$ cat src/rtl/rle_pkg.sv
// Symbol format, special symbols and FSM state encoding for the RLE coefficient
// codec. The encoder and the decoder both import this package.
package rle_pkg;

  localparam int SYM_RUN_W  = 4;
  localparam int SYM_COEF_W = 12;
  localparam int ZRL_RUN    = 16;

  typedef struct packed {
    logic [SYM_RUN_W-1:0]         run;
    logic signed [SYM_COEF_W-1:0] value;
  } rle_sym_t;

  localparam rle_sym_t EOB = '{run: 4'd0,  value: 12'sd0};
  localparam rle_sym_t ZRL = '{run: 4'd15, value: 12'sd0};

  typedef enum logic [1:0] {
    ACCEPT = 2'd0,
    RUN    = 2'd1,
    VAL    = 2'd2,
    FILL   = 2'd3
  } rle_state_t;

endpackage

$ cat src/rtl/rle_dec.sv
// Run-length decoder: expands (run, value) symbols into blocks of BLOCK_LEN
// coefficients on an AXI-stream output, one coefficient per cycle.
//
// state  | meaning
// ACCEPT | waiting for a symbol; its first coefficient is loaded on the handshake
// RUN    | emitting the remaining zeros of a run (or of a ZRL)
// VAL    | emitting the latched value after its run of zeros
// FILL   | padding zeros to the end of the block (EOB or run overflow)
module rle_dec
  import rle_pkg::*;
#(
  parameter int COEF_WIDTH = 12,
  parameter int RUN_WIDTH  = 4,
  parameter int BLOCK_LEN  = 64
) (
  input  logic                            clk_i,
  input  logic                            rst_i,
  input  logic [RUN_WIDTH+COEF_WIDTH-1:0] s_axis_tdata,
  input  logic                            s_axis_tvalid,
  output logic                            s_axis_tready,
  input  logic                            s_axis_tlast,
  output logic [COEF_WIDTH-1:0]           m_axis_tdata,
  output logic                            m_axis_tvalid,
  input  logic                            m_axis_tready,
  output logic                            m_axis_tlast,
  output logic                            m_axis_tuser,
  output logic                            err_o
);

  localparam int IDX_W = $clog2(BLOCK_LEN);
  localparam int SYM_W = RUN_WIDTH + COEF_WIDTH;
  localparam int CNT_W = RUN_WIDTH + 1;

  rle_state_t            state;
  logic [IDX_W-1:0]      idx;
  logic [CNT_W-1:0]      cnt;
  logic [COEF_WIDTH-1:0] val_q;
  logic                  zrl_q;
  logic                  blk_last;
  logic                  rdy_en;

  logic [RUN_WIDTH-1:0]  sym_run;
  logic [COEF_WIDTH-1:0] sym_val;
  logic                  can_load, sym_hs, is_eob, is_zrl, ovf, at_end, last_now;
  logic                  emit;
  logic [COEF_WIDTH-1:0] emit_val;

  assign sym_run  = s_axis_tdata[SYM_W-1 -: RUN_WIDTH];
  assign sym_val  = s_axis_tdata[COEF_WIDTH-1:0];
  assign can_load = !m_axis_tvalid || m_axis_tready;
  // rdy_en keeps tready low through reset and until the first edge after it
  assign s_axis_tready = rdy_en && (state == ACCEPT) && can_load;
  assign sym_hs   = s_axis_tvalid && s_axis_tready;
  assign is_eob   = (sym_run == RUN_WIDTH'(EOB.run)) && (sym_val == COEF_WIDTH'(EOB.value));
  assign is_zrl   = (sym_run == RUN_WIDTH'(ZRL.run)) && (sym_val == COEF_WIDTH'(ZRL.value));
  assign at_end   = (idx == IDX_W'(BLOCK_LEN - 1));
  assign last_now = blk_last || (sym_hs && s_axis_tlast);

  always_comb begin
    ovf = 1'b0;
    if (is_zrl)
      ovf = (int'(idx) + ZRL_RUN) > BLOCK_LEN;
    else if (!is_eob)
      ovf = (int'(idx) + int'(sym_run)) > (BLOCK_LEN - 1);
  end

  // The coefficient loaded into the output register this cycle, if any
  always_comb begin
    emit     = 1'b0;
    emit_val = '0;
    case (state)
      ACCEPT: begin
        emit = sym_hs;
        if (!is_eob && !is_zrl && !ovf && (sym_run == '0))
          emit_val = sym_val;
      end
      VAL: begin
        emit     = can_load;
        emit_val = val_q;
      end
      default: emit = can_load;
    endcase
  end

  always_ff @(posedge clk_i or posedge rst_i) begin
    if (rst_i) begin
      state         <= ACCEPT;
      idx           <= '0;
      cnt           <= '0;
      val_q         <= '0;
      zrl_q         <= 1'b0;
      blk_last      <= 1'b0;
      rdy_en        <= 1'b0;
      m_axis_tvalid <= 1'b0;
      m_axis_tdata  <= '0;
      m_axis_tuser  <= 1'b0;
      m_axis_tlast  <= 1'b0;
      err_o         <= 1'b0;
    end else begin
      rdy_en <= 1'b1;
      if (can_load)
        m_axis_tvalid <= 1'b0;

      if (emit) begin
        m_axis_tvalid <= 1'b1;
        m_axis_tdata  <= emit_val;
        m_axis_tuser  <= (idx == '0);
        m_axis_tlast  <= at_end && last_now;
        idx           <= at_end ? '0 : idx + IDX_W'(1);
        blk_last      <= at_end ? 1'b0 : last_now;
      end

      case (state)
        ACCEPT: begin
          if (sym_hs) begin
            val_q <= sym_val;
            zrl_q <= is_zrl;
            if (is_eob || ovf) begin
              if (ovf)
                err_o <= 1'b1;
              state <= at_end ? ACCEPT : FILL;
            end else if (is_zrl) begin
              cnt   <= CNT_W'(ZRL_RUN - 1);
              state <= RUN;
            end else if (sym_run != '0) begin
              cnt   <= CNT_W'(sym_run) - CNT_W'(1);
              state <= (sym_run == RUN_WIDTH'(1)) ? VAL : RUN;
            end
          end
        end
        RUN: begin
          if (can_load) begin
            cnt <= cnt - CNT_W'(1);
            if (cnt == CNT_W'(1))
              state <= zrl_q ? ACCEPT : VAL;
          end
        end
        VAL: begin
          if (can_load)
            state <= ACCEPT;
        end
        FILL: begin
          if (can_load && at_end)
            state <= ACCEPT;
        end
        default: state <= ACCEPT;
      endcase
    end
  end

endmodule

$ cat config.mk
export PLATFORM = asap7
export DESIGN_NAME = rle_dec
export DESIGN_NICKNAME = d
export VERILOG_FILES = /design/src/rtl/rle_pkg.sv /design/src/rtl/rle_dec.sv
export SDC_FILE = /design/constraint.sdc
export NUM_CORES = 1
export LEC_CHECK = 0
export ABC_AREA = 1
export ABC_CLOCK_PERIOD_IN_PS = 400
export BUFFER_PORTS_ARGS = -buffer_cell BUFx3_ASAP7_75t_R
export CAP_MARGIN = 20
export CORE_MARGIN = 1.2
export CORE_UTILIZATION = 45
export CORNER = TC
export CTS_CLUSTER_SIZE = 25
export DETAILED_ROUTE_END_ITERATION = 10
export PLACE_DENSITY = 0.7
export SYNTH_ARGS = -nofsm -noshare
export SYNTH_HDL_FRONTEND = slang
export SYNTH_SLANG_ARGS = --single-unit
$ cat constraint.sdc
# times in ps, capacitances in fF
create_clock -name clk_i -period 400 [get_ports clk_i]
set_clock_uncertainty 20 [all_clocks]
set_input_delay 80 -clock clk_i [delete_from_list [all_inputs] [get_ports clk_i]]
set_output_delay 80 -clock clk_i [all_outputs]
set_load 0.5 [all_outputs]
$ cat asap7_excerpts/config.mk
# From asap7/config.mk (excerpt)
# A value set with ?= is a default, which the design's own settings replace.
export DONT_USE_CELLS          = *x1p*_ASAP7* *xp*_ASAP7*
export DONT_USE_CELLS          += SDF* ICG*
export IO_PLACER_H             ?= M4
export IO_PLACER_V             ?= M5
export MIN_ROUTING_LAYER       ?= M2
export MIN_CLK_ROUTING_LAYER   ?= M4
export MAX_ROUTING_LAYER       ?= M7
$ cat asap7_excerpts/tech.lef
# From asap7/lef/asap7_tech_1x_201209.lef (excerpt)
LAYER M1
  TYPE ROUTING ;
  DIRECTION VERTICAL ;
  PITCH 0.036 ;
  WIDTH 0.018 ;
END M1
LAYER M2
  TYPE ROUTING ;
  DIRECTION HORIZONTAL ;
  WIDTH 0.018 ;
  PITCH 0.045 0.036 ;
END M2
LAYER M3
  TYPE ROUTING ;
  DIRECTION VERTICAL ;
  PITCH 0.036 ;
  WIDTH 0.018 ;
END M3
LAYER M4
  TYPE ROUTING ;
  DIRECTION HORIZONTAL ;
  PITCH 0.048 ;
  WIDTH 0.024 ;
END M4
LAYER M5
  TYPE ROUTING ;
  DIRECTION VERTICAL ;
  PITCH 0.048 ;
  WIDTH 0.024 ;
END M5
LAYER M6
  TYPE ROUTING ;
  DIRECTION HORIZONTAL ;
  PITCH 0.064 ;
  WIDTH 0.032 ;
END M6
LAYER M7
  TYPE ROUTING ;
  DIRECTION VERTICAL ;
  PITCH 0.064 ;
  WIDTH 0.032 ;
  TYPE ROUTING ;
  DIRECTION VERTICAL ;
END M7
# From asap7/lef/asap7sc7p5t_28_R_1x_220121a.lef (excerpt)
SITE asap7sc7p5t
  CLASS CORE ;
  SIZE 0.054 BY 0.270 ;
END asap7sc7p5t
$ cat asap7_excerpts/setRC.tcl
# From asap7/setRC.tcl (excerpt)
# kohm/um and fF/um, for estimates until the routed wires are extracted.
set_layer_rc -layer M2 -resistance 4.62311E-02 -capacitance 1.84542E-01
set_layer_rc -layer M3 -resistance 3.63251E-02 -capacitance 1.53955E-01
set_layer_rc -layer M4 -resistance 2.03083E-02 -capacitance 1.89434E-01
set_layer_rc -layer M5 -resistance 1.93005E-02 -capacitance 1.71593E-01
set_layer_rc -layer M6 -resistance 1.18619E-02 -capacitance 1.76146E-01
set_layer_rc -layer M7 -resistance 1.25311E-02 -capacitance 1.47030E-01
set_wire_rc -signal -resistance 3.23151E-02 -capacitance 1.73323E-01
set_wire_rc -clock -resistance 5.13971E-02 -capacitance 1.44549E-01
$ cat asap7_excerpts/cells.lib
/* Excerpt of the cell library that the flow read, with its values unchanged. Cells: for some kinds
   of gate, the type with the most instances after synthesis of the first run. Some cells of the
   worst setup path after layout of the first run are included. Delay tables are given for some arcs
   of that path, cut to the rows and columns near its slews and loads. Units and nominal conditions,
   the same in each file, are given once. Everything else is left out. */
/* asap7/lib/NLDM/asap7sc7p5t_INVBUF_RVT_TT_nldm_220122.lib.gz */
library (asap7sc7p5t_INVBUF_RVT_TT_nldm_211120) {
  delay_model : table_lookup;
  capacitive_load_unit (1,ff);
  leakage_power_unit : "1pW";
  time_unit : "1ps";
  voltage_unit : "1V";
  nom_temperature : 25;
  nom_voltage : 0.7;
  operating_conditions (PVT_0P7V_25C) {
    process : 1;
    temperature : 25;
    voltage : 0.7;
  }
  lu_table_template (delay_template_7x7_x1) {
    variable_1 : input_net_transition;
    variable_2 : total_output_net_capacitance;
  }
  cell (BUFx3_ASAP7_75t_R) {
    area : 0.08748;
    pin (Y) {
      direction : output;
      function : "A";
      max_capacitance : 92.16;
      timing () {
        related_pin : "A";
        timing_sense : positive_unate;
        timing_type : combinational;
        cell_rise (delay_template_7x7_x1) {
          index_1 ("20, 40");
          index_2 ("1.44, 2.88");
          values ( \
            "20.3993, 22.7706", \
            "25.6271, 28.069" \
          );
        }
      }
    }
    pin (A) {
      direction : input;
      capacitance : 0.62959;
    }
  }
  cell (INVx1_ASAP7_75t_R) {
    area : 0.04374;
    leakage_power () {
      value : 51.1588;
    }
    pin (Y) {
      direction : output;
      function : "!A";
      max_capacitance : 46.08;
    }
    pin (A) {
      direction : input;
      capacitance : 0.619928;
    }
  }
}
/* asap7/lib/NLDM/asap7sc7p5t_SEQ_RVT_TT_nldm_220123.lib */
library (asap7sc7p5t_SEQ_RVT_TT_nldm_220123) {
  lu_table_template (delay_template_7x7) {
    variable_1 : input_net_transition;
    variable_2 : total_output_net_capacitance;
  }
  cell (DFFASRHQNx1_ASAP7_75t_R) {
    area : 0.37908;
    leakage_power () {
      value : 288.555;
    }
    pin (QN) {
      direction : output;
      function : "IQN";
      max_capacitance : 46.08;
      timing () {
        related_pin : "CLK";
        timing_sense : non_unate;
        timing_type : rising_edge;
        cell_rise (delay_template_7x7) {
          index_1 ("20, 40");
          index_2 ("2.88, 5.76");
          values ( \
            "70.0939, 84.197", \
            "75.668, 89.7751" \
          );
        }
      }
    }
    pin (CLK) {
      direction : input;
      capacitance : 0.462899;
    }
    pin (D) {
      direction : input;
      capacitance : 0.561679;
    }
    pin (RESETN) {
      direction : input;
      capacitance : 0.73979;
    }
    pin (SETN) {
      direction : input;
      capacitance : 1.07945;
    }
    ff (IQN,IQNN) {
      clear : "!SETN";
      clocked_on : "CLK";
      next_state : "!D";
      preset : "!RESETN";
    }
  }
}
/* asap7/lib/NLDM/asap7sc7p5t_SIMPLE_RVT_TT_nldm_211120.lib.gz */
library (asap7sc7p5t_SIMPLE_RVT_TT_nldm_211120) {
  lu_table_template (delay_template_7x7_x1) {
    variable_1 : input_net_transition;
    variable_2 : total_output_net_capacitance;
  }
  cell (AND2x4_ASAP7_75t_R) {
    area : 0.1458;
    pin (Y) {
      direction : output;
      function : "(A * B)";
      max_capacitance : 184.32;
      timing () {
        related_pin : "B";
        timing_sense : positive_unate;
        timing_type : combinational;
        cell_rise (delay_template_7x7_x1) {
          index_1 ("20, 40, 80");
          index_2 ("2.88, 5.76, 11.52");
          values ( \
            "23.3771, 26.9482, 33.2286", \
            "28.2726, 31.9331, 38.3142", \
            "34.775, 38.4717, 44.768" \
          );
        }
      }
    }
    pin (A) {
      direction : input;
      capacitance : 1.02282;
    }
    pin (B) {
      direction : input;
      capacitance : 0.986417;
    }
  }
  cell (AND3x1_ASAP7_75t_R) {
    area : 0.08748;
    pin (Y) {
      direction : output;
      function : "(A * B * C)";
      max_capacitance : 46.08;
      timing () {
        related_pin : "C";
        timing_sense : positive_unate;
        timing_type : combinational;
        cell_rise (delay_template_7x7_x1) {
          index_1 ("20, 40");
          index_2 ("2.88, 5.76");
          values ( \
            "36.2138, 48.0218", \
            "39.3041, 51.1692" \
          );
        }
      }
    }
    pin (A) {
      direction : input;
      capacitance : 0.589755;
    }
    pin (B) {
      direction : input;
      capacitance : 0.553015;
    }
    pin (C) {
      direction : input;
      capacitance : 0.55229;
    }
  }
  cell (NOR2x1_ASAP7_75t_R) {
    area : 0.08748;
    leakage_power () {
      value : 82.0628;
    }
    pin (Y) {
      direction : output;
      function : "(!A * !B)";
      max_capacitance : 46.08;
    }
    pin (A) {
      direction : input;
      capacitance : 1.00136;
    }
    pin (B) {
      direction : input;
      capacitance : 1.01718;
    }
  }
}
**Cells and area after synthesis of the first run, for the excerpt's cell types**

Cells by type:

| cell type | count | total area (um^2) |
|---|---|---|
| NOR2x1 | 55 | 4.811 |
| INVx1 | 51 | 2.231 |
| DFFASRHQNx1 | 44 | 16.680 |
| AND3x1 | 9 | 0.787 |
| BUFx3 | 2 | 0.175 |
| AND2x4 | 1 | 0.146 |
| other types (22) | 157 | 16.884 |
| total | 319 | 41.713 |

**Cell delays on the worst setup path of the routed design of the first run**

With extracted wires. A load is pins plus wire; the timer also models wire resistance, so a delay can differ from the table's value at that load.

- Kind: flip-flop to output port
- Launch clock arrival: 54.7 ps

Arc by arc:

| cell type | timing arc | edges | input wire delay (ps) | input transition (ps) | output load (fF) | cell delay (ps) | output arrival (ps) |
|---|---|---|---|---|---|---|---|
| DFFASRHQNx1 | CLK to QN | rise to rise | 0.0 | 39.1 | 4.67 | 83.9 | 138.6 |
| AND2x4 | B to Y | rise to rise | 0.7 | 56.8 | 6.93 | 35.6 | 174.9 |
| AND3x1 | C to Y | rise to rise | 0.7 | 22.0 | 3.65 | 39.4 | 215.0 |
| BUFx3 | A to Y | rise to rise | 0.6 | 38.6 | 0.70 | 24.0 | 239.6 |

- Data arrival time: 239.6 ps
- Data required time: 300.0 ps
- Setup slack: 60.4 ps

==> run summary, run 1 <==
status = finished clean
crit-path cells = AND2x4 > AND3x1 > BUFx3
Post-DP HPWL = 553 um
DRT M2 WL = 273 um
PostCTS Resize Cnt = 0
vias = 2,791
WP data required = 300 ps
Synth area leaders = DFFASRHQNx1 40%, NOR2x1 12%, NAND2x1 6.9%, INVx1 5.3%, AOI21x1 5.0%
Tcrit/Tclk final = 0.849
final WL = 714 um
WS Path Type = register to primary output
dpl ws = 55.4 ps
crit path DAT = 240 ps
final setup vio count = 0
Clock Latency Late Sink = 57 ps
Die X = 12.0 um
Worst Setup SP = state[0]
number of library cell types mapped by synthesis = 28
htree depth = 2
Least-Margin Pin Slew = 190 ps
largest net degree at the start of global routing = 45
overall power = 743 uW
synthesis-to-finish area growth = 18.0%
Comb pwr share = 0.558
Initial Util = 0.462
port buffer count = 37
max-cap check violation count = 0
num rows = 35
I/O pins = 38
Die H = 12.0 um
Yosys top cell area share = 0.400
number of global-route vias before repair = 2,564
Crit Path Max Fanout = 6
Reg power frac = 0.352
placed insts = 465
switching power = 316 uW
DRT iter0 DRCs = 45
Pint = 427 uW
hold path start = s_axis_tdata[7]
DR WL M4 = 70 um
Die ar. = 145 um2
Max-Slew Margin vs Limit = 0.408
VDD IR max = 0.00346 V
gr ovfl total = 0
Leakage = 30.7 nW
Compound-Gate Fraction of Synth Area = 0.203
clk buf depth = 2
M3 routed WL = 340 um
final worst setup slack = 60.4 ps
RSZ-0062 raised after global routing = false
YS warnings = 1
most area-hungry cell type in the Yosys netlist = DFFASRHQNx1
final layout net count = 423
DRT antenna net count = 0
worst hold path type = input pin to register
Non-Filler Instances = 473
share of layout cells above drive strength 1 = 0.216
CTS tree = done
XOR/XNOR Fraction of Synth Area = 0.0269
Period minus WS final = 340 ps
Residual DRC = 0
Fillers = 483
clock share of power = 0.090
Max Freq = 2.94 GHz
mapped cell area = 41.7 um2
TritonRoute pass-1 iters = 2
routability cong. = 0.532
total CTS buffers = 5
FF-to-FF Start = idx[1]
largest family of logic cells by synthesized area = simple AND/OR/NAND/NOR gates
area of the core = 90.3 um2
slowest stage delay, CP = 84 ps
root buf cell = BUFx2
Gate Count Post-Synth = 319
Yosys reg bits = 44
Sink Count = 44
critical path startpoint category = register
Clock transition at path regs = 40 ps
critical path's slowest cell = DFFASRHQNx1
adder-cell share of the synthesized area = 0
switch share = 0.425
Synth Area per Inst = 0.131 um2
post-DR wirelength/cell = 1.51 um
# diodes = 0
post-CTS setup buffers = 0
CTS Hold Bufs = 0
GR Util All Layers = 0.0617
endpoints failing hold = 0
first-pass GRT wire length = 1200 um
PwrDens = 15,100 nW/um2
Crit. End Element = primary output
setup_tns = 0 ps
Seq/Total Area, Yosys = 0.400
simple-gate share of the synthesized area = 0.289
Slew Viols, Final = 0
vias per inst = 5.90
through the flow:
step	hold slack, ps	area, um2	util
after floorplan	41.5	43.6	-
after global placement	44.2	48.5	0.537
after detailed placement	45.9	48.5	0.537
after CTS	16.7	49.2	0.545
after global routing	13.5	49.2	0.545
final	18.4	49.2	0.545
sequential cells by signal (all words and copies together), names as in the netlist:
register and flops:
blk_last 1, cnt 5, err_o 1, idx 6, m_axis_tdata 12, m_axis_tlast 1, m_axis_tuser 1, m_axis_tvalid 1
rdy_en 1, state 2, val_q 12, zrl_q 1
power groups by stage:
stage,Sequential (mW),Combinational (mW),Clock [mW]
floorplan,0.254,0.359,0
global placement,0.266,0.413,0
detailed placement,0.267,0.416,0
CTS,0.262,0.418,0.0682
global route,0.266,0.440,0.0717
finish,0.262,0.415,0.0671
cell usage in the layout, fill, tap and decap left out, drive strengths merged:
cell type / count
AO22: 1
NAND2: 35
AOI21: 18
TIEHI: 45
AND3: 9
AOI22: 3
OAI21: 17
OA21: 15
XOR2: 7
NOR2: 55
NOR3: 3
INV: 58
DFFASRHQN: 44
OAI22: 1
AND2: 7
NAND3: 12
BUF: 47
AO21: 23
OA211: 1
AND4: 2
worst max-delay path, delay by kind of cell (launching register included):
family / cells / cell delay (ps)
flip-flops: 1 / 84
buffers and inverters: 1 / 24
AND/OR/NAND/NOR: 2 / 75
cells by family (layout without fill, tap and decap cells):
group                  after synthesis  in the layout
AO/OA/AOI/OAI                       79             79
flip-flops                          44             44
other                                1             45
buffers and inverters               65            105
XOR/XNOR                             7              7
AND/OR/NAND/NOR                    123            123
routing by layer:
metal	share of wire	GRT usage	up-vias
M4	0.098	0.0187	24
M5	0.042	0.0209	0
M7	0	0	-
M6	0	0	0
M3	0.48	0.118	138
M2	0.38	0.144	1505
M1	-	-	1124
layout make-up:
type | count | area [um2] | share of cell area
Tap cell | 70 | 2.04 | 0.0415
Clock inverter | 1 | 0.0875 | 0.00178
Inverter | 57 | 2.64 | 0.0536
Clock buffer | 7 | 0.612 | 0.0124
Timing Repair Buffer | 40 | 3.56 | 0.0723
Tie cell | 45 | 1.97 | 0.0400
Multi-Input combinational cell | 209 | 21.6 | 0.440
Sequential cell | 44 | 16.7 | 0.339
synthesized netlist by cell type, drive strengths merged:
master / n
AND2: 7
AND3: 9
AND4: 2
AO21: 23
AO22: 1
AOI21: 18
AOI22: 3
BUF: 8
DFFASRHQN: 44
INV: 57
NAND2: 35
NAND3: 12
NOR2: 55
NOR3: 3
OA21: 15
OA211: 1
OAI21: 17
OAI22: 1
TIEHI: 1
XOR2: 7
worst paths after layout:
kind                       cells after the start               to  slack [ps]
min in group asynchronous                      2  m_axis_tdata[6]          42
setup / recovery                               3    s_axis_tready          60
setup reg to reg                               8  m_axis_tdata[4]          69
hold reg to reg                                1           idx[5]          43
max in group asynchronous                      2  m_axis_tdata[1]         279
hold / removal                                 2         val_q[7]          18
Power figures use the tool's default switching activity.
==> run 2: changes to the inputs <==
--- a/config.mk
+++ b/config.mk
@@ -6,7 +6,7 @@
 export NUM_CORES = 1
 export LEC_CHECK = 0
 export ABC_AREA = 1
-export ABC_CLOCK_PERIOD_IN_PS = 400
+export ABC_CLOCK_PERIOD_IN_PS = 320
 export BUFFER_PORTS_ARGS = -buffer_cell BUFx3_ASAP7_75t_R
 export CAP_MARGIN = 20
 export CORE_MARGIN = 1.2
==> constraint.sdc (replaced) <==
# times in ps, capacitances in fF
create_clock -name clk_i -period 320 [get_ports clk_i]
set_clock_uncertainty 20 [all_clocks]
set_input_delay 64 -clock clk_i [delete_from_list [all_inputs] [get_ports clk_i]]
set_output_delay 64 -clock clk_i [all_outputs]
set_load 0.5 [all_outputs]
==> run 2 against run 1 <==
Against the previous run: cell area up 3.2%; worst hold slack worse by 14 ps; critical path depth unchanged.
==> run summary, run 2 (synthesis results as in run 1) <==
status = finished clean (unchanged)
Residual DRC = 0 (unchanged)
Fillers = 510 (was 483)
biggest regs = m_axis_tdata (12), val_q (12), idx (6) (unchanged)
DRT iter0 DRCs = 63 (was 45)
# diodes = 0 (unchanged)
Least-Margin Pin Slew = 194 ps (was 190 ps)
endpoints failing hold = 0 (unchanged)
Max-Slew Margin vs Limit = 0.393 (was 0.408)
Worst Setup SP = state[1] (was state[0])
WP data required = 236 ps (was 300 ps)
critical path startpoint category = register (unchanged)
Reg2Reg Setup Slack = 20 ps (was 69 ps)
synthesis-to-finish area growth = 21.8% (was 18.0%)
final layout net count = 442 (was 423)
Clock Latency Late Sink = 58 ps (was 57 ps)
num rows = 35 (unchanged)
Hold Path Depth = 2 (unchanged)
largest net degree at the start of global routing = 45 (unchanged)
Sink Count = 44 (unchanged)
gr ovfl total = 0 (unchanged)
Clock transition at path regs = 45 ps (was 40 ps)
Post-DP HPWL = 576 um (was 553 um)
hold path start = s_axis_tdata[0] (was s_axis_tdata[7])
Initial Util = 0.462 (unchanged)
VDD IR max = 0.00498 V (was 0.00346 V)
number of global-route vias before repair = 2,791 (was 2,564)
Reg2Reg Depth = 6 (was 8)
Die X = 12.0 um (unchanged)
port buffer count = 37 (unchanged)
Crit Path Max Fanout = 6 (unchanged)
most frequent cells in the layout = 55 x NOR2x1, 50 x BUFx3, 49 x INVx1, 45 x TIEHIx1, 44 x DFFASRHQNx1 (was 55 x NOR2x1, 50 x INVx1, 45 x TIEHIx1, 44 x DFFASRHQNx1, 39 x BUFx3)
commonest non-fill, non-tap cell in the layout = NOR2x1 (unchanged)
Max Freq = 3.20 GHz
Die ar. = 145 um2 (unchanged)
FF-to-FF Start = state[1] (was idx[1])
I/O pins = 38 (unchanged)
Leakage = 32.6 nW (was 30.7 nW)
DRT M2 WL = 298 um (was 273 um)
area of the core = 90.3 um2 (unchanged)
RSZ-0062 raised after global routing = true (was false)
WS Path Type = register to primary output (unchanged)
Buf/Inv on CP = 1 (unchanged)
CTS tree = done (unchanged)
crit-path cells = AND2x4 > AND3x2 > BUFx3 (was AND2x4 > AND3x1 > BUFx3)
vias per inst = 5.96 (was 5.90)
TritonRoute pass-1 iters = 2 (unchanged)
htree depth = 2 (unchanged)
final setup vio count = 0 (unchanged)
critical path's top delay family = flip-flops (unchanged)
Min-Delay Endpoint = val_q[0] (was val_q[7])
Crit. End Element = primary output (unchanged)
setup_tns = 0 ps (unchanged)
DR WL M4 = 53 um (was 70 um)
Non-Filler Instances = 492 (was 473)
M3 routed WL = 367 um (was 340 um)
crit path DAT = 228 ps (was 240 ps)
max-cap check violation count = 0 (unchanged)
GR Util All Layers = 0.0652 (was 0.0617)
clk buf depth = 2 (unchanged)
RR Endpoint = idx[2] (was m_axis_tdata[4])
placed insts = 472 (was 465)
share of layout cells above drive strength 1 = 0.258 (was 0.216)
total CTS buffers = 5 (unchanged)
Period minus WS final = 312 ps
worst hold path type = input pin to register (unchanged)
post-DR wirelength/cell = 1.52 um (was 1.51 um)
DRT antenna net count = 0 (unchanged)
final WL = 748 um (was 714 um)
PwrDens = 18,800 nW/um2 (was 15,100 nW/um2)
Die H = 12.0 um (unchanged)
Worst path depth = 3 (unchanged)
routability cong. = 0.540 (was 0.532)
root buf cell = BUFx2 (unchanged)
critical path's slowest cell = DFFASRHQNx1 (unchanged)
first-pass GRT wire length = 1260 um (was 1200 um)
Multi-input gate area = 21.7 um2 (was 21.6 um2)
Tcrit/Tclk final = 0.976
slowest stage delay, CP = 79 ps (was 84 ps)
DR top layer = M5 (unchanged)
vias = 2,934 (was 2,791)
Reg area = 16.7 um2 (unchanged)
Slew Viols, Final = 0 (unchanged)
-- run 2: stage by stage --
step | setup WS, ps | power, mW | utilization | hold WS, ps | area (um2)
finish | 7.69 | 0.956 | 0.562 | 3.93 | 50.8
global route | -1.52 | 0.999 | 0.562 | 1.14 | 50.8
CTS | 1.61 | 0.954 | 0.559 | 0.736 | 50.5
detailed placement | 1.48 | 0.868 | 0.544 | 45.3 | 49.1
global placement | 5.66 | 0.861 | 0.544 | 43.6 | 49.1
floorplan | 19.9 | 0.767 | - | 41.5 | 43.6
-- run 2: repair_timing --
action / in CTS / in global routing
hold buffers: 7 / 1
setup buffers: 2 / 2
endpoints found under the hold margin: 11 / 2
pin swaps: 0 / 1
endpoints found under the setup margin: 1 / 6
resized for setup: 0 / 3
-- run 2: layer usage --
layer,GRT usage,vias up
M1,-,1162
M2,0.149,1616
M3,0.131,131
M4,0.0181,25
M5,0.0198,0
M6,0,0
M7,0,-
-- run 2: worst reg2reg max path, stage by stage (launching register included) --
cell and delay [ps]:
DFFASRHQNx1 79, AND2x4 33, OAI21x1 29, AND2x2 45, NAND2x1 25, NOR2x1 20
XOR2x2 36
-- run 2: power breakdown --
| part | leakage [nW] | internal (mW) | total (mW) | switching (mW) |
|---|---|---|---|---|
| combinational | 24.4 | 0.255 | 0.557 | 0.301 |
| clock | 0.674 | 0.0213 | 0.0821 | 0.0609 |
| sequential | 7.54 | 0.267 | 0.317 | 0.0505 |
-- run 2: worst max-delay path by stage --
| stage | to | slack [ps] |
|---|---|---|
| floorplan | state[1] | 20 |
| global placement | cnt[0] | 6 |
| detailed placement | cnt[3] | 1 |
| CTS | s_axis_tready | 2 |
| global route | s_axis_tready | -2 |
| finish | s_axis_tready | 8 |
-- run 2: cell type report --
cell class / count / area share
inverter: 57 / 0.0522
clock buffer: 5 / 0.00718
clock inverter: 3 / 0.00545
timing repair buffer: 59 / 0.100
sequential: 44 / 0.328
multi-input combinational: 209 / 0.427
tap: 70 / 0.0402
tie: 45 / 0.0387
==> run 3: changes to the inputs <==
--- a/config.mk
+++ b/config.mk
@@ -9,7 +9,6 @@
 export ABC_CLOCK_PERIOD_IN_PS = 320
 export BUFFER_PORTS_ARGS = -buffer_cell BUFx3_ASAP7_75t_R
 export CAP_MARGIN = 20
-export CORE_MARGIN = 1.2
 export CORE_UTILIZATION = 45
 export CORNER = TC
 export CTS_CLUSTER_SIZE = 25
==> run 3 against run 2 <==
Against the previous run: first-iteration DRC count grew 46%; cell count stayed put; routed wire length shrank 0.94%; cell area grew 0.40%; count of clock-buffer cells in the layout rose by 2; combinational power about the same; highest routed layer unchanged.
==> run summary, run 3 (synthesis results as in run 1) <==
Leakage = 33.0 nW (was 32.6 nW)
Tcrit/Tclk final = 0.970 (was 0.976)
endpoints failing hold = 0 (unchanged)
Slew Viols, Final = 0 (unchanged)
largest net degree at the start of global routing = 32 (was 45)
final worst setup slack = 9.54 ps (was 7.69 ps)
WP data required = 353 ps (was 236 ps)
DP Area = 49.4 um2 (was 49.1 um2)
vias = 2,889 (was 2,934)
root buf cell = BUFx2 (unchanged)
status = finished clean (unchanged)
Comb pwr share = 0.572 (was 0.582)
Fillers = 488 (was 510)
Max-Slew Margin vs Limit = 0.599 (was 0.393)
I/O pins = 38 (unchanged)
Crit. End Element = register (was primary output)
Non-Filler Instances = 492 (unchanged)
crit path DAT = 343 ps (was 228 ps)
area of the core = 90.3 um2 (unchanged)
Post-DP HPWL = 585 um (was 576 um)
gr ovfl total = 0 (unchanged)
WS Path Type = register to register (was register to primary output)
# diodes = 0 (unchanged)
final layout net count = 442 (unchanged)
routability cong. = 0.534 (was 0.540)
PwrDens = 19,000 nW/um2 (was 18,800 nW/um2)
Period minus WS final = 310 ps (was 312 ps)
Reg power frac = 0.327 (was 0.332)
clock share of power = 0.100 (was 0.086)
post-DR wirelength/cell = 1.51 um (was 1.52 um)
Finished Core Util = 0.565 (was 0.562)
Die ar. = 135 um2 (was 145 um2)
dpl ws = 3.39 ps (was 1.48 ps)
final setup vio count = 0 (unchanged)
Crit Path Max Fanout = 6 (unchanged)
DRT iter0 DRCs = 92 (was 63)
TritonRoute pass-1 iters = 3 (was 2)
htree depth = 2 (unchanged)
critical path startpoint category = register (unchanged)
DR WL M4 = 57 um (was 53 um)
placed insts = 474 (was 472)
worst hold path type = input pin to register (unchanged)
first-pass GRT wire length = 1250 um (was 1260 um)
Die H = 11.6 um (was 12.0 um)
final WL = 741 um (was 748 um)
design area = 51.0 um2 (was 50.8 um2)
clk buf depth = 2 (unchanged)
GR Util All Layers = 0.0707 (was 0.0652)
number of global-route vias before repair = 2,808 (was 2,791)
DRT M2 WL = 291 um (was 298 um)
Sink Count = 44 (unchanged)
Initial Util = 0.462 (unchanged)
port buffer count = 37 (unchanged)
VDD IR max = 0.00491 V (was 0.00498 V)
commonest non-fill, non-tap cell in the layout = NOR2x1 (unchanged)
Residual DRC = 0 (unchanged)
max-cap check violation count = 0 (unchanged)
Clock Latency Late Sink = 57 ps (was 58 ps)
num rows = 35 (unchanged)
total CTS buffers = 5 (unchanged)
biggest regs = m_axis_tdata (12), val_q (12), idx (6) (unchanged)
DRT antenna net count = 0 (unchanged)
Max Freq = 3.22 GHz (was 3.20 GHz)
CTS tree = done (unchanged)
switch share = 0.419 (was 0.432)
Pint = 563 uW (was 543 uW)
M3 routed WL = 367 um (unchanged)
Reg2Reg Setup Slack = 10 ps (was 20 ps)
RSZ-0062 raised after global routing = false (was true)
Clock transition at path regs = 43 ps (was 45 ps)
switching power = 406 uW (was 413 uW)
synthesis-to-finish area growth = 22.3% (was 21.8%)
vias per inst = 5.87 (was 5.96)
setup_tns = 0 ps (unchanged)
most frequent cells in the layout = 55 x NOR2x1, 51 x INVx1, 50 x BUFx3, 45 x TIEHIx1, 44 x DFFASRHQNx1 (was 55 x NOR2x1, 50 x BUFx3, 49 x INVx1, 45 x TIEHIx1, 44 x DFFASRHQNx1)
Die X = 11.6 um (was 12.0 um)
Least-Margin Pin Slew = 128 ps (was 194 ps)
share of layout cells above drive strength 1 = 0.251 (was 0.258)
[run 3: area by class of cell]
| type | count | area [um2] | area share |
|---|---|---|---|
| multi-input combinational | 209 | 21.7 | 0.425 |
| sequential | 44 | 16.7 | 0.327 |
| timing repair buffer | 59 | 5.18 | 0.101 |
| inverter | 57 | 2.62 | 0.0515 |
| tap | 70 | 2.04 | 0.0400 |
| tie | 45 | 1.97 | 0.0386 |
| clock buffer | 7 | 0.744 | 0.0146 |
| clock inverter | 1 | 0.117 | 0.00229 |
[run 3: through the flow]
step | total power [mW] | hold slack, ps
final | 0.969 | 4.12
after global routing | 1.01 | 0.114
after CTS | 0.972 | 1.63
after detailed placement | 0.871 | 44.6
after global placement | 0.864 | 43.8
after floorplan | 0.767 | 41.5
[run 3: power by group through the flow]
stage | sequential (mW) | combinational [mW] | clock (mW)
after floorplan | 0.318 | 0.449 | 0
final | 0.317 | 0.555 | 0.0973
after detailed placement | 0.326 | 0.544 | 0
after global placement | 0.325 | 0.539 | 0
after global routing | 0.322 | 0.588 | 0.103
after CTS | 0.318 | 0.555 | 0.0991
[run 3: timing repair]
action	4_1_cts	5_1_grt
endpoints found under the setup margin	1	1
endpoints found under the hold margin	6	1
pin swaps	0	0
setup buffers	2	1
cloned	0	0
gates resized for setup	0	1
hold buffers	6	1
[run 3: path summary, 6_finish.rpt]
kind	cells past startpoint	from	endpoint
max	9	idx[3]	cnt[0]
min in group asynchronous	2	rst_i	m_axis_tuser
max reg2reg	9	idx[3]	cnt[0]
min reg2reg	1	idx[5]	idx[5]
min	2	s_axis_tdata[9]	val_q[9]
max in group asynchronous	3	rst_i	val_q[9]
[run 3: metal layers]
layer  GRT usage  up-vias  share of wire
M1             -     1162              -
M2         0.159     1587           0.39
M3         0.143      112           0.50
M4        0.0231       28          0.077
M5        0.0193        0          0.032
M6             0        0              0
M7             0        -              0
[run 3: critical path: stages (launching register included)]
cell and delay [ps]:
DFFASRHQNx1 82, INVx1 21, NAND2x1 17, OAI21x1 16, OAI21x1 31, NAND2x2 16, NAND2x1 46, INVx3 26
OAI21x1 18, NAND2x1 10
